File: config.mk
export PLATFORM = ihp-sg13g2
export DESIGN_NAME = gray_decoder_rx_flat
export DESIGN_NICKNAME = d
export VERILOG_FILES = /design/src/rtl/gray_decoder_rx_pkg.sv /design/src/rtl/gray_decoder_rx_if.sv /design/src/rtl/gray_decoder_rx_sync.sv /design/src/rtl/gray_decoder_rx.sv /design/src/flat_wrapper.sv
export SDC_FILE = /design/constraint.sdc
export NUM_CORES = 1
export LEC_CHECK = 0
export BUFFER_PORTS_ARGS = -buffer_cell sg13g2_buf_2
export CAP_MARGIN = 30
export CORE_AREA = 18 18 90 128
export DETAILED_ROUTE_END_ITERATION = 7
export DIE_AREA = 0 0 108 146
export RECOVER_POWER = 100
export SYNTH_ARGS = -nofsm -noshare
export SYNTH_HDL_FRONTEND = slang
export SYNTH_SLANG_ARGS = --single-unit
File: constraint.sdc
create_clock -name clock -period 2.35 [get_ports clock]
set_input_delay 0.235 -clock clock [delete_from_list [all_inputs] [get_ports clock]]
set_output_delay 0.235 -clock clock [all_outputs]
set_load 0.05 [all_outputs]
File: src/rtl/gray_decoder_rx_pkg.sv
// gray_pkg: shared FSM state type, error-counter width and Gray-to-binary helper.
package gray_pkg;
  typedef enum logic [1:0] {FILL, TRACK, FAULT} gray_rx_state_t;
  localparam int ERR_CNT_W = 8;
  // Pass the code zero-extended; unused upper bits decode to zero.
  function automatic logic [31:0] gray2bin(input logic [31:0] g);
    logic [31:0] b;
    b[31] = g[31];
    for (int i = 30; i >= 0; i--) b[i] = b[i+1] ^ g[i];
    return b;
  endfunction
endpackage

File: src/rtl/gray_decoder_rx_if.sv
// gray_decoder_rx_if: Gray link receive-side bundle; err_cnt present only with GRAY_DEC_ERR_CNT_EN.
interface gray_decoder_rx_if #(parameter int WIDTH = 4);
  import gray_pkg::*;
  logic [WIDTH-1:0] gray_in;
  logic             clr_err;
  logic [WIDTH-1:0] bin_out;
  logic             bin_valid;
  logic             dir;
  logic             locked;
  logic             step_err;
`ifdef GRAY_DEC_ERR_CNT_EN
  logic [ERR_CNT_W-1:0] err_cnt;
  modport master(output gray_in, clr_err, input bin_out, bin_valid, dir, locked, step_err, err_cnt);
  modport slave(input gray_in, clr_err, output bin_out, bin_valid, dir, locked, step_err, err_cnt);
`else
  modport master(output gray_in, clr_err, input bin_out, bin_valid, dir, locked, step_err);
  modport slave(input gray_in, clr_err, output bin_out, bin_valid, dir, locked, step_err);
`endif
endinterface

File: src/rtl/gray_decoder_rx_sync.sv
// gray_sync: SYNC_STAGES-deep plain flop chain bringing the Gray code into the receive clock domain.
module gray_sync #(
  parameter int WIDTH       = 4,
  parameter int SYNC_STAGES = 2
) (
  input  logic             clock,
  input  logic             reset,
  input  logic [WIDTH-1:0] i_d,
  output logic [WIDTH-1:0] o_q
);
  logic [SYNC_STAGES-1:0][WIDTH-1:0] r_chain;
  always_ff @(posedge clock or negedge reset)
    if (!reset) r_chain <= '0;
    else        r_chain <= {r_chain[SYNC_STAGES-2:0], i_d};
  assign o_q = r_chain[SYNC_STAGES-1];
endmodule

File: src/rtl/gray_decoder_rx.sv
// gray_decoder_rx: resynchronises and decodes a Gray counter, reports +/-1 steps and flags illegal jumps.
// Optional saturating illegal-step counter enabled by defining GRAY_DEC_ERR_CNT_EN.
module gray_decoder_rx
  import gray_pkg::*;
#(
  parameter int WIDTH       = 4,
  parameter int SYNC_STAGES = 2
) (
  input logic               clock,
  input logic               reset,
  gray_decoder_rx_if.slave  bus
);
  localparam int FW = $clog2(SYNC_STAGES + 1);
  logic [WIDTH-1:0] w_gs, w_bin, w_d, r_bin;
  logic             w_up, w_dn, w_bad;
  logic             r_valid, r_dir, r_locked, r_err;
  logic [FW-1:0]    r_fill;
  gray_rx_state_t   r_state;
  gray_sync #(.WIDTH(WIDTH), .SYNC_STAGES(SYNC_STAGES)) u_sync (
    .clock (clock),
    .reset (reset),
    .i_d   (bus.gray_in),
    .o_q   (w_gs)
  );
  assign w_bin = WIDTH'(gray2bin(32'(w_gs)));
  assign w_d   = w_bin - r_bin;
  assign w_up  = w_d == WIDTH'(1);
  assign w_dn  = w_d == '1;
  assign w_bad = !(w_d == '0 || w_up || w_dn);
  // FILL waits until the synchroniser holds a sampled value before the first load.
  always_ff @(posedge clock or negedge reset)
    if (!reset) begin
      r_state  <= FILL;
      r_fill   <= '0;
      r_bin    <= '0;
      r_valid  <= 1'b0;
      r_dir    <= 1'b0;
      r_locked <= 1'b0;
      r_err    <= 1'b0;
    end else begin
      r_valid <= 1'b0;
      case (r_state)
        FILL:
          if (r_fill == FW'(SYNC_STAGES)) begin
            r_bin    <= w_bin;
            r_state  <= TRACK;
            r_locked <= 1'b1;
          end else r_fill <= r_fill + 1'b1;
        TRACK:
          if (w_bad) begin
            r_bin    <= w_bin;
            r_err    <= 1'b1;
            r_state  <= FAULT;
            r_locked <= 1'b0;
          end else if (w_up || w_dn) begin
            r_bin   <= w_bin;
            r_valid <= 1'b1;
            r_dir   <= w_up;
          end
        FAULT: begin
          r_bin <= w_bin;
          if (bus.clr_err && !w_bad) begin
            r_err    <= 1'b0;
            r_state  <= TRACK;
            r_locked <= 1'b1;
          end
        end
        default: r_state <= FILL;
      endcase
    end
  assign bus.bin_out   = r_bin;
  assign bus.bin_valid = r_valid;
  assign bus.dir       = r_dir;
  assign bus.locked    = r_locked;
  assign bus.step_err  = r_err;
`ifdef GRAY_DEC_ERR_CNT_EN
  logic [ERR_CNT_W-1:0] r_err_cnt;
  always_ff @(posedge clock or negedge reset)
    if (!reset) r_err_cnt <= '0;
    else if (r_state != FILL && w_bad && r_err_cnt != '1) r_err_cnt <= r_err_cnt + 1'b1;
  assign bus.err_cnt = r_err_cnt;
`endif
endmodule
File: src/flat_wrapper.sv
// flat-port wrapper written by rule: the top's interface ports become plain ports
module gray_decoder_rx_flat import gray_pkg::*;
#(
  parameter int WIDTH       = 4,
  parameter int SYNC_STAGES = 2
)
  (clock, reset, bus_gray_in, bus_clr_err, bus_bin_out, bus_bin_valid, bus_dir, bus_locked, bus_step_err);
  gray_decoder_rx_if #(.WIDTH(WIDTH)) bus_i ();
  input logic clock;
  input logic reset;
  input wire logic [$bits(bus_i.gray_in)-1:0] bus_gray_in;
  input wire logic [$bits(bus_i.clr_err)-1:0] bus_clr_err;
  output wire logic [$bits(bus_i.bin_out)-1:0] bus_bin_out;
  output wire logic [$bits(bus_i.bin_valid)-1:0] bus_bin_valid;
  output wire logic [$bits(bus_i.dir)-1:0] bus_dir;
  output wire logic [$bits(bus_i.locked)-1:0] bus_locked;
  output wire logic [$bits(bus_i.step_err)-1:0] bus_step_err;
  assign bus_i.gray_in = bus_gray_in;
  assign bus_i.clr_err = bus_clr_err;
  assign bus_bin_out = bus_i.bin_out;
  assign bus_bin_valid = bus_i.bin_valid;
  assign bus_dir = bus_i.dir;
  assign bus_locked = bus_i.locked;
  assign bus_step_err = bus_i.step_err;
  gray_decoder_rx #(.WIDTH(WIDTH), .SYNC_STAGES(SYNC_STAGES)) u_core (.clock(clock), .reset(reset), .bus(bus_i));
endmodule
* After elaboration in Yosys (flattened, before gate mapping)
Index checks and enable logic that the tools add are counted.
Word-level totals: register bits after elaboration 20, bits in latches 0, RAM bits 0, bits in read-only memories 0, input bits 7, output and inout port bits 8, word-level logic and storage cells 56, memories 0
Cells by class: add/sub/neg operators 2, multiply operators 0, divide/modulo/power cells 0, magnitude comparators 0, equal/unequal tests 9, shifts and indexed selects 0, multiplexer cells 18, bitwise operators 4, reduce and logical (&&, ||, !) cells 14
Operators with widths (count):
- 2-to-1 mux 4 bit | 3
- one-hot mux 4 bit (3 select lines) | 1
- AND reduction 3 bit | 4
- 2-to-1 mux 1 bit | 8
- 2-to-1 mux 2 bit | 3
- one-hot mux 2 bit (3 select lines) | 1
- == test 2 bit, second input constant | 2
- == test 4 x 1 -> 1 bit, second input constant | 1
- == test 4 bit, second input constant | 1
- zero test 4 bit | 1
- inequality test 2 x 1 -> 1 bit, second input constant | 2
- AND reduction 4 bit | 1
- subtractor 4 bit | 1
- logical OR 1 bit | 3
- inequality test 3 bit, second input constant | 1
- one-hot mux 1 bit (3 select lines) | 1
- nonzero test 3 bit | 1
- XOR 1 bit | 3
- adder 2 x 1 -> 2 bit, second input constant | 1
- == test 2 x 1 -> 1 bit, second input constant | 1
- zero test 2 bit | 1
- inequality test 2 bit, second input constant | 1
- one-hot mux 1 bit (2 select lines) | 1
- AND reduction 2 bit | 1
- 3 further kinds | 3

* Depth between registers and ports, before layout
Gate-level depths: netlist of run 1.
depth after elaboration 10, mapped depth 8, depth with buffers taken out 7

* Hierarchy
From an unflattened synthesis of run 1, not the netlist that was laid out.
Unflattened totals: cell total of the unflattened synthesis 136, area total of the unflattened synthesis 2139.0 um^2
By module, submodules not included:
- gray_decoder_rx | instances 1, cells each 124, area an instance 1718.0 um^2
- gray_sync | instances 1, cells each 12, area an instance 420.9 um^2

* Worst setup path after synthesis of run 1
Ideal clock, no wire load.
path type register to register, start register u_core.u_sync.r_chain (netlist bit u_core.u_sync.o_q[3]), end register u_core.r_bin[2], in the netlist u_core.bus.bin_out[2], setup time 124 ps, arrival 1778 ps, required time 2226 ps, setup slack 448 ps, cell stages (with the launch flop) 9, path buffers 1, cells stage by stage dfrbpq_1 -> buf_16 -> xor2_1 -> xnor2_1 -> mux2_2 -> a221oi_1 -> a221oi_1 -> o21ai_1 -> mux2_1
Between the ends: cells in the longest elaborated chain, start to end 9
RTL lines:
- start, declared | RTL line gray_decoder_rx_sync.sv:11 | logic [SYNC_STAGES-1:0][WIDTH-1:0] r_chain;
- start signal, assigned | RTL line gray_decoder_rx_sync.sv:14 | else r_chain <= {r_chain[SYNC_STAGES-2:0], i_d};
- XOR 1 bit (3 in a row) | RTL line gray_decoder_rx_pkg.sv:9 | for (int i = 30; i >= 0; i--) b[i] = b[i+1] ^ g[i];
- subtractor 4 bit | RTL line gray_decoder_rx.sv:26 | assign w_d = w_bin - r_bin;
- == test 4 x 1 -> 1 bit or zero test 4 bit (tied branches) | RTL line gray_decoder_rx.sv:27, gray_decoder_rx.sv:29
- logical OR 1 bit (2 in a row) | RTL line gray_decoder_rx.sv:29 | assign w_bad = !(w_d == '0 || w_up || w_dn);
- inequality test 3 bit (no source line) or 2-to-1 mux 4 bit (tied branches)
- AND reduction 3 bit (no source line) or one-hot mux 4 bit (3 select lines) (tied branches)
- end signal, assigned | RTL line gray_decoder_rx.sv:45 | r_bin <= w_bin;
- end signal, assigned | RTL line gray_decoder_rx.sv:51 | r_bin <= w_bin;
- end signal, assigned | RTL line gray_decoder_rx.sv:56 | r_bin <= w_bin;
- end, declared | RTL line gray_decoder_rx.sv:14 | logic [WIDTH-1:0] w_gs, w_bin, w_d, r_bin;
Several ways; a longest one is shown, not always the timed one. The select of a mux whose other input is x is not followed. A chain may end at the register's enable or synchronous reset.

* Worst setup path after layout of run 1
start register u_core.u_sync.r_chain (netlist bit u_core.u_sync.o_q[3]), end register u_core.r_state[1]
Between the ends: cells in the longest elaborated chain, start to end 10
RTL lines:
- XOR 1 bit (3 in a row) | RTL line gray_decoder_rx_pkg.sv:9
- subtractor 4 bit * | RTL line gray_decoder_rx.sv:26
- == test 4 x 1 -> 1 bit or zero test 4 bit (tied branches) | RTL line gray_decoder_rx.sv:27, gray_decoder_rx.sv:29
- logical OR 1 bit | RTL line gray_decoder_rx.sv:29
- logical OR 1 bit * | RTL line gray_decoder_rx.sv:29
- logical AND 1 bit | RTL line gray_decoder_rx.sv:62 | if (bus.clr_err && !w_bad) begin
- inequality test 2 x 1 -> 1 bit (no source line)
- AND reduction 3 bit (no source line) *
- end signal, assigned | RTL line gray_decoder_rx.sv:33 | r_state <= FILL;
- end signal, assigned | RTL line gray_decoder_rx.sv:64 | r_state <= TRACK;
- end signal, assigned | RTL line gray_decoder_rx.sv:68 | default: r_state <= FILL;
- end, declared | RTL line gray_decoder_rx.sv:18 | gray_rx_state_t r_state;
Every way passes the cells marked *; elsewhere a longest branch is shown, timed or not.

==> impl_metrics.py, run 1 <==
metrics = {
    "run_status": {
        "status": "complete, no violations",
    },
    "placed_design": {
        "place_hpwl_um": 3080,
        "io_buffer_count": 14,
        "routabilityCongestion": 0.474,
        "dpl_cell_area_sq_mm": 0.00233,
    },
    "setup_path": {
        "cp.required_ns": 2.40,
        "arrival_ns": 1.96,
        "worstPathMaxFanout": 6,
        "max_stage_delay_ns": 0.36,
        "start_kind": "register",
        "crit_path_cell_trace": "xor2_1, buf_1, nor3_1, nor4_1, a22oi_1, a221oi_1, a21oi_1, o21ai_1",
        "endpoint_kind": "register",
        "critPathSlowestCell": "a221oi_1",
        "setup.worst_path.class": "reg -> reg",
    },
    "grt": {
        "grt_first_pass_wirelength_um": 6220,
        "gr-total-overflow": 0,
        "track_usage_pct": 3.52,
        "grt_pass1_vias": 1028,
        "grt_max_degree": 9,
        "antenna_found_initial": 0,
    },
    "clock_tree": {
        "cts_setup_buffers": 0,
        "cts_tree": "done",
        "clkLatencyLatePin_ns": 0.18,
        "path_clk_slew_ns": 0.04,
        "numCtsBuffers": 5,
        "clk_path_buf_depth": 2,
        "cts.sinks": 20,
        "root_buffer": "buf_4",
        "cts_resized": 0,
        "cts_hold_buf": 0,
        "cts_max_level": 2,
    },
    "die": {
        "die_area_sq_mm": 0.0158,
        "start_util_pct": 29.4,
        "core_area_sq_mm": 0.00757,
        "num_rows": 28,
        "n_tap_cell": 0,
        "dieHeight_um": 146,
        "die_w_um": 108,
        "num_io_pins": 15,
    },
    "pwr": {
        "ir_drop_v": 0.00254,
        "cellPowerDensity_mw_per_mm2": 515,
        "leakage_uw": 0.331,
    },
    "synth": {
        "avgSynthCellArea_sq_um": 16.0,
        "synth_nets": 146,
        "synth_top_area_cell": "dfrbpq_1",
        "ys.flop_type": "dfrbpq_1",
        "yosys-top-cells-area": "dfrbpq_1 44%, a221oi_1 5.9%, mux2_1 4.9%, o21ai_1 4.1%, nor3_1 3.7%",
        "synth_common_cells": "20 x dfrbpq_1, 11 x nand2_1, 10 x nor2_1, 10 x o21ai_1",
        "ys_types": 27,
        "netlist_area_sq_mm": 0.00222,
        "yosys.area.top_type_share_pct": 44.0,
        "synth_cells": 139,
        "synth_seq_cells": 20,
        "post-synth-top-count-cell": "dfrbpq_1",
        "ys_seq_area_share_pct": 44.0,
        "yosys_warnings": 1,
    },
    "sta": {
        "period_needed_ns": 1.91,
        "period_share_pct": 81.3,
        "worst_pin_slew_ns": 0.375,
        "fin_worst_skew_ns": 0.00279,
        "timing.final.max_slew_violations": 0,
        "finalSetupViolCount": 0,
        "hold_viol_final": 0,
        "rsz0062_at_grt": "no",
        "fmax_mhz": 524,
        "drv_fanout": 0,
        "final.setup.tns_ns": 0,
        "relSlewSlack_pct": 85.0,
    },
    "cells_and_area": {
        "drive_above_1_share_pct": 8.13,
        "area_growth_pct": 7.18,
        "diodes": 0,
        "nets": 169,
        "finalInstanceArea_sq_mm": 0.00238,
        "nFillCells": 520,
    },
    "detailed_routing": {
        "antenna_left": 0,
        "wire_per_inst_um": 24.0,
        "routed_wl_um": 3840,
        "drcViolationCount": 0,
        "avgViaCountPerCell": 6.47,
        "vias": 1035,
        "drt_iter0_drc": 97,
        "first_pass_iters": 4,
    },
    "run": {
        "cap_violations": 0,
    },
    "worst_hold_path": {
        "hold_path_class": "in -> reg",
    },
}
[through the flow]
step | instances | hold WS (ns) | setup WS [ns] | power (uW) | utilization (%)
3_3_place_gp | 155 | 0.185 | 0.426 | 1100 | 30.8
6_report | 160 | 0.136 | 0.440 | 1230 | 31.5
3_5_place_dp | 155 | 0.184 | 0.444 | 1100 | 30.8
4_1_cts | 160 | 0.129 | 0.427 | 1250 | 31.7
5_1_grt | 160 | 0.118 | 0.228 | 1300 | 31.5
2_1_floorplan | 139 | 0.184 | 0.448 | 970 | -
[sequential cells by signal (all words and copies together), names as in the netlist, 2 cells and up]
name and flops:
u_core.bus.bin_out 4, u_core.r_state 2, u_core.u_sync.o_q 4, u_core.u_sync.r_chain 4
u_core.r_fill 2
[cells in the final DEF (no fill, tap or decap), types with 5 or more instances in the layout]
master	count
buf_1	19
mux2_1	6
dfrbpq_1	20
nand2_1	11
buf_2	5
nand3_1	8
nor3_1	9
a221oi_1	9
buf_4	5
nand2b_1	7
o21ai_1	10
nor2b_1	7
xnor2_1	5
a21oi_1	6
nor2_1	10
[kinds of logic (layout without fill, tap and decap cells)]
group                     count (synthesis)  count (layout)  synth area share (%)
AOI/OAI and AO/OA                        28              28                  13.9
and+or+nand+nor                          65              65                  25.9
buffers and inverters                    11              32                  5.06
xor gates and xnor gates                  8               8                  5.22
DFF                                      20              20                  44.0
muxes                                     7               7                  5.79
[report_power, final]
group          switching, uW  total, uW  internal [uW]
Clock                   66.8        145           78.0
Combinational            297        473            176
Sequential              61.9        611            549
[worst max-delay path, delay by kind of cell (launching register included)]
| family | cells | cell delay [ns] |
|---|---|---|
| buf+inv | 1 | 0.17 |
| simple gates | 2 | 0.41 |
| xor+xnor | 1 | 0.23 |
| compound gates | 4 | 0.79 |
| flops | 1 | 0.20 |
[metal layers]
layer   global-route usage (%)  vias up  routed length [um]  part of all wire (%)
Metal1                       -      559                   -                     -
Metal2                    10.8      455                2380                    62
Metal3                    4.23       21                1330                    35
Metal4                       0        0                 132                   3.4
Metal5                       0        -                   0                     0
[final timing paths]
check / startpoint / to / slack, ns / cells past startpoint
max in group asynchronous: reset / u_core.r_state[0]$_DFFE_PN0P_ / 1.71 / 2
setup / recovery: u_core.u_sync.o_q[3]$_DFF_PN0_ / u_core.r_state[1]$_DFFE_PN0P_ / 0.44 / 8
hold reg to reg: u_core.u_sync.r_chain[2]$_DFF_PN0_ / u_core.u_sync.o_q[2]$_DFF_PN0_ / 0.19 / 0
hold / removal: bus_gray_in[0] / u_core.u_sync.r_chain[0]$_DFF_PN0_ / 0.14 / 1
min in group asynchronous: reset / u_core.u_sync.r_chain[3]$_DFF_PN0_ / 0.34 / 1
setup reg to reg: u_core.u_sync.o_q[3]$_DFF_PN0_ / u_core.r_state[1]$_DFFE_PN0P_ / 0.44 / 8
[layout make-up]
cell class | count | area (sq um) | share of cell area, %
flip-flops and latches | 20 | 980 | 41.1
clock buffers | 5 | 72.6 | 3.04
repair buffers | 24 | 183 | 7.69
multi-input cells | 108 | 1130 | 47.5
inverters | 3 | 16.3 | 0.685
Note: power is estimated with default switching activity, not from simulation.
==> inputs of run 2 (changes only) <==
==> constraint.sdc (replaced) <==
create_clock -name clock -period 1.65 [get_ports clock]
set_input_delay 0.165 -clock clock [delete_from_list [all_inputs] [get_ports clock]]
set_output_delay 0.165 -clock clock [all_outputs]
set_load 0.05 [all_outputs]
==> run 2 against run 1 <==
Against the previous run:
- clock power up 66%
- largest power group unchanged
- clock skew up 0.00095 ns
- via count up 8.7%
- flip-flop and latch count unchanged
- utilization up 2.9 points
- non-clock buffer count up 21
- setup slack worse by 0.41 ns
==> impl_metrics.py, run 2 (synthesis results as in run 1) <==
metrics = {
    "run_status": {
        "status": "complete, no violations",
    },
    "die": {
        "num_rows": 28,
        "dieHeight_um": 146,
        "core_area_sq_mm": 0.00757,
        "start_util_pct": 29.4,
        "n_tap_cell": 0,
        "die_area_sq_mm": 0.0158,
        "num_io_pins": 15,
        "die_w_um": 108,
    },
    "detailed_routing": {
        "drt_iter0_drc": 88,
        "first_pass_iters": 4,
        "avgViaCountPerCell": 6.11,
        "drcViolationCount": 0,
        "antenna_left": 0,
        "wire_per_inst_um": 22.4,
        "vias": 1125,
        "routed_wl_um": 4120,
    },
    "placed_design": {
        "place_hpwl_um": 3170,
        "dp_slack_ns": -0.0217,
        "dpl_cell_area_sq_mm": 0.00243,
        "io_buffer_count": 14,
        "routabilityCongestion": 0.479,
    },
    "setup_path": {
        "setup.worst_path.class": "reg -> reg",
        "worstPathMaxFanout": 4,
        "cp.required_ns": 1.72,
        "start_kind": "register",
        "endpoint_kind": "register",
        "arrival_ns": 1.69,
    },
    "sta": {
        "layout_setup_ws_ns": 0.0303,
        "period_share_pct": 98.2,
        "drv_fanout": 0,
        "fin_worst_skew_ns": 0.00374,
        "hold_viol_final": 0,
        "whs_ns": 0.0587,
        "relSlewSlack_pct": 91.1,
        "worst_pin_slew_ns": 0.223,
        "finalSetupViolCount": 0,
        "fmax_mhz": 617,
        "timing.final.max_slew_violations": 0,
        "period_needed_ns": 1.62,
        "rsz0062_at_grt": "yes",
    },
    "clock_tree": {
        "clk_path_buf_depth": 2,
        "path_clk_slew_ns": 0.04,
        "cts_tree": "done",
        "clkLatencyLatePin_ns": 0.19,
        "cts_max_level": 2,
        "cts_hold_buf": 0,
        "numCtsBuffers": 5,
        "root_buffer": "buf_4",
        "cts.sinks": 20,
    },
    "pwr": {
        "ir_drop_v": 0.00555,
        "leakage_uw": 0.320,
        "cellPowerDensity_mw_per_mm2": 718,
    },
    "grt": {
        "grt_pass1_vias": 1126,
        "grt_first_pass_wirelength_um": 6750,
        "gr-total-overflow": 0,
        "antenna_found_initial": 0,
        "track_usage_pct": 3.89,
        "grt_max_degree": 9,
    },
    "cells_and_area": {
        "finalInstanceArea_sq_mm": 0.00260,
        "mostFrequentLayoutCell": "buf_1",
        "nets": 190,
        "layout_common_cells": "31 x buf_1, 18 x dfrbpq_1, 17 x buf_2, 11 x nand2_1",
        "diodes": 0,
        "area_growth_pct": 17.0,
        "drive_above_1_share_pct": 16.3,
    },
    "worst_hold_path": {
        "hold_path_class": "in -> reg",
    },
    "run": {
        "cap_violations": 0,
    },
}
[run 2: what timing repair did]
item                       CTS  global route
pin swaps                    3            14
setup buffers                3             6
resized for setup            1             6
hold endpoints to repair     0             0
setup endpoints to repair    5            10
[run 2: path summary, 6_finish.rpt]
path	from	to	slack (ns)	depth (start not counted)
worst max-delay path	u_core.u_sync.o_q[2]$_DFF_PN0_	u_core.bus.bin_out[1]$_DFFE_PN0P_	0.03	9
worst min-delay path	bus_gray_in[1]	u_core.u_sync.r_chain[1]$_DFF_PN0_	0.06	1
worst max register to register	u_core.u_sync.o_q[2]$_DFF_PN0_	u_core.bus.bin_out[1]$_DFFE_PN0P_	0.03	9
worst min register to register	u_core.u_sync.r_chain[2]$_DFF_PN0_	u_core.u_sync.o_q[2]$_DFF_PN0_	0.20	0
max in group asynchronous	reset	u_core.r_fill[1]$_DFFE_PN0P_	1.13	2
min in group asynchronous	reset	u_core.u_sync.r_chain[1]$_DFF_PN0_	0.24	1
[run 2: metal layers]
layer   vias up  track usage [%]  wire [um]
Metal1      599                -          -
Metal2      475             11.1       2350
Metal3       51             4.72       1400
Metal4        0            0.763        375
Metal5        -                0          0
[run 2: cell type report]
type                            instances  area, sq um
Clock buffer                            8         94.3
Inverter                                3         16.3
Fill cell                             503         4970
Timing Repair Buffer                   45          357
Sequential cell                        20          983
Multi-Input combinational cell        108         1150
[run 2: critical path, stage by stage, from the launching register on]
cell and delay (ns):
dfrbpq_2 0.19, xor2_1 0.19, xor2_1 0.22, o21ai_1 0.14, buf_1 0.10, xor2_1 0.11
a221oi_1 0.20, o21ai_1 0.10, buf_2 0.11, mux2_1 0.13
[run 2: through the flow]
step	util (%)	power, uW	cells	TNS [ns]
finish	34.4	1870	184	0
global route	34.4	2000	184	-0.906
CTS	33.7	1860	178	0
detailed placement	32.1	1600	167	-0.0762
global placement	32.1	1600	167	0
floorplan	-	1380	139	-1.15
[run 2: report_power, final]
| group | switching, uW | internal (uW) |
|---|---|---|
| Sequential | 83.8 | 782 |
| Combinational | 448 | 313 |
| Clock | 109 | 132 |
| Total | 641 | 1230 |
==> inputs of run 3 (changes only) <==
--- a/config.mk
+++ b/config.mk
@@ -11,6 +11,7 @@
 export DETAILED_ROUTE_END_ITERATION = 7
 export DIE_AREA = 0 0 108 146
 export RECOVER_POWER = 100
+export REMOVE_ABC_BUFFERS = 1
 export SYNTH_ARGS = -nofsm -noshare
 export SYNTH_HDL_FRONTEND = slang
 export SYNTH_SLANG_ARGS = --single-unit
==> run 3 against run 2 <==
Against the previous run:
- register-to-register slack better by 0.06 ns
- clock power is 14% lower
- cell area is 2.4% lower
- critical path type unchanged
- count of clock-buffer cells in the layout is 3 lower
- sequential share of layout area is 0.85 points higher
- setup slack better by 0.060 ns
- largest power group unchanged
- hold slack better by 0.0070 ns
- sequential power hardly changed
- combinational power is 4.7% lower
==> impl_metrics.py, run 3 (synthesis results as in run 1) <==
metrics = {
    "setup_path": {
        "rrSetupSlack_ns": 0.09,
        "cp.required_ns": 1.71,
        "max_stage_delay_ns": 0.21,
        "critPathSlowestCell": "mux2_1",
        "arrival_ns": 1.62,
        "crit_path_cell_trace": "xor2_1, buf_2, xor2_1, o21ai_1, mux2_1, a221oi_1, buf_2, nand3_1, o21ai_1",
        "rr_startpoint": "u_core.u_sync.o_q[3]$_DFF_PN0_",
        "reg2reg_depth": 9,
        "setup.worst_path.class": "reg -> reg",
        "endpoint_kind": "register",
        "start_kind": "register",
        "worstPathMaxFanout": 6,
        "reg2reg_to": "u_core.r_state[1]$_DFFE_PN0P_",
    },
    "grt": {
        "grtUsagemetal2_pct": 9.86,
        "track_usage_pct": 3.46,
        "grt-busiest-layer": "Metal2",
        "antenna_found_initial": 0,
        "grt_max_degree": 9,
        "metal3_usage_pct": 4.63,
        "grt_pass1_vias": 1019,
        "grt_first_pass_wirelength_um": 6090,
        "gr-total-overflow": 0,
        "grt_use_metal4_pct": 0.122,
    },
    "sta": {
        "timing.final.max_slew_violations": 0,
        "rsz0062_at_grt": "yes",
        "finalSetupViolCount": 0,
        "period_needed_ns": 1.56,
        "relSlewSlack_pct": 90.2,
        "whs_ns": 0.0657,
        "worst_pin_slew_ns": 0.246,
        "hold_viol_final": 0,
        "fmax_mhz": 641,
        "period_share_pct": 94.5,
        "drv_fanout": 0,
        "fin_worst_skew_ns": 0.00350,
    },
    "detailed_routing": {
        "wire_per_inst_um": 21.2,
        "vias": 1064,
        "drt_iter0_drc": 81,
        "antenna_left": 0,
        "drcViolationCount": 0,
        "avgViaCountPerCell": 5.98,
        "first_pass_iters": 4,
        "routed_wl_um": 3770,
    },
    "pwr": {
        "cellPowerDensity_mw_per_mm2": 708,
        "ir_drop_v": 0.0118,
        "leakage_uw": 0.323,
        "total_power_uw": 1800,
    },
    "cells_and_area": {
        "diodes": 0,
        "drive_above_1_share_pct": 12.9,
        "layout_common_cells": "30 x buf_1, 19 x dfrbpq_1, 12 x buf_2, 11 x nand2_1",
        "area_growth_pct": 14.3,
        "mostFrequentLayoutCell": "buf_1",
        "nets": 187,
        "nFillCells": 508,
        "regArea_sq_um": 982,
        "multi_input_area_sq_mm": 0.00114,
    },
    "die": {
        "start_util_pct": 29.4,
        "num_rows": 28,
        "die_area_sq_mm": 0.0158,
        "core_area_sq_mm": 0.00757,
        "dieHeight_um": 146,
        "n_tap_cell": 0,
        "die_w_um": 108,
        "num_io_pins": 15,
    },
    "worst_hold_path": {
        "hold_path_class": "in -> reg",
        "holdPathEnd": "u_core.u_sync.r_chain[3]$_DFF_PN0_",
        "min_from": "bus_gray_in[3]",
        "min_path_cells": 1,
    },
    "clock_tree": {
        "clkLatencyLatePin_ns": 0.19,
        "cts_hold_buf": 0,
        "cts_max_level": 2,
        "cts_tree": "done",
        "root_buffer": "buf_4",
        "clk_path_buf_depth": 2,
        "path_clk_slew_ns": 0.04,
        "numCtsBuffers": 5,
        "cts.sinks": 20,
    },
    "run_status": {
        "status": "complete, no violations",
    },
    "placed_design": {
        "routabilityCongestion": 0.465,
        "io_buffer_count": 14,
        "place_hpwl_um": 2960,
    },
    "run": {
        "cap_violations": 0,
    },
}
==> run 3: what timing repair did <==
action,4_1_cts,5_1_grt
setup buffers,0,4
setup endpoints to repair,0,10
hold endpoints to repair,0,0
gates resized for setup,0,3
==> run 3: how the worst max path moves through the flow <==
stage,endpoint,from,depth (start not counted),slack [ns]
4_1_cts,u_core.bus.bin_out[1]$_DFFE_PN0P_,u_core.u_sync.o_q[3]$_DFF_PN0_,8,0.009
5_1_grt,u_core.r_state[1]$_DFFE_PN0P_,u_core.u_sync.o_q[3]$_DFF_PN0_,9,-0.04
3_3_place_gp,u_core.bus.bin_out[2]$_DFFE_PN0P_,u_core.u_sync.o_q[3]$_DFF_PN0_,8,0.05
2_1_floorplan,u_core.bus.bin_out[0]$_DFFE_PN0P_,u_core.u_sync.o_q[3]$_DFF_PN0_,7,-0.25
6_report,u_core.r_state[1]$_DFFE_PN0P_,u_core.u_sync.o_q[3]$_DFF_PN0_,9,0.09
3_5_place_dp,u_core.bus.bin_out[1]$_DFFE_PN0P_,u_core.u_sync.o_q[3]$_DFF_PN0_,8,0.02
==> run 3: stage by stage <==
stage / utilization [%] / worst slack (ns) / std cells / area [sq um] / TNS, ns
after floorplan: - / -0.249 / 131 / 2130 / -1.37
after global placement: 32.2 / 0.0532 / 169 / 2440 / 0
after detailed placement: 32.2 / 0.0173 / 169 / 2440 / 0
after CTS: 33.2 / 0.00893 / 174 / 2510 / 0
after global routing: 33.6 / -0.0396 / 178 / 2540 / -0.190
final: 33.6 / 0.0902 / 178 / 2540 / 0
==> run 3: final cells by class <==
type,instances,area share [%]
clock buffer,5,2.86
inverter,3,0.642
multi-input combinational,108,45.0
sequential,20,38.6
timing repair buffer,42,12.8
==> run 3: per-layer routing <==
metal,part of all wire [%],vias up,wire length [um]
Metal5,0,-,0
Metal2,62,445,2340
Metal1,-,590,-
Metal4,2.7,0,102
Metal3,35,29,1330
==> run 3: critical path: cells and delay by family, from the launching register on <==
| kind | cells | cell delay [ns] |
|---|---|---|
| buffers and inverters | 2 | 0.27 |
| AO/OA/AOI/OAI | 3 | 0.40 |
| XOR/XNOR | 2 | 0.25 |
| AND/OR/NAND/NOR | 1 | 0.12 |
| flip-flops | 1 | 0.19 |
| multiplexers | 1 | 0.21 |
==> run 3: report_power, final <==
| part | switching, uW | internal [uW] |
|---|---|---|
| Sequential | 86.5 | 782 |
| Combinational | 427 | 298 |
| Clock | 95.6 | 111 |
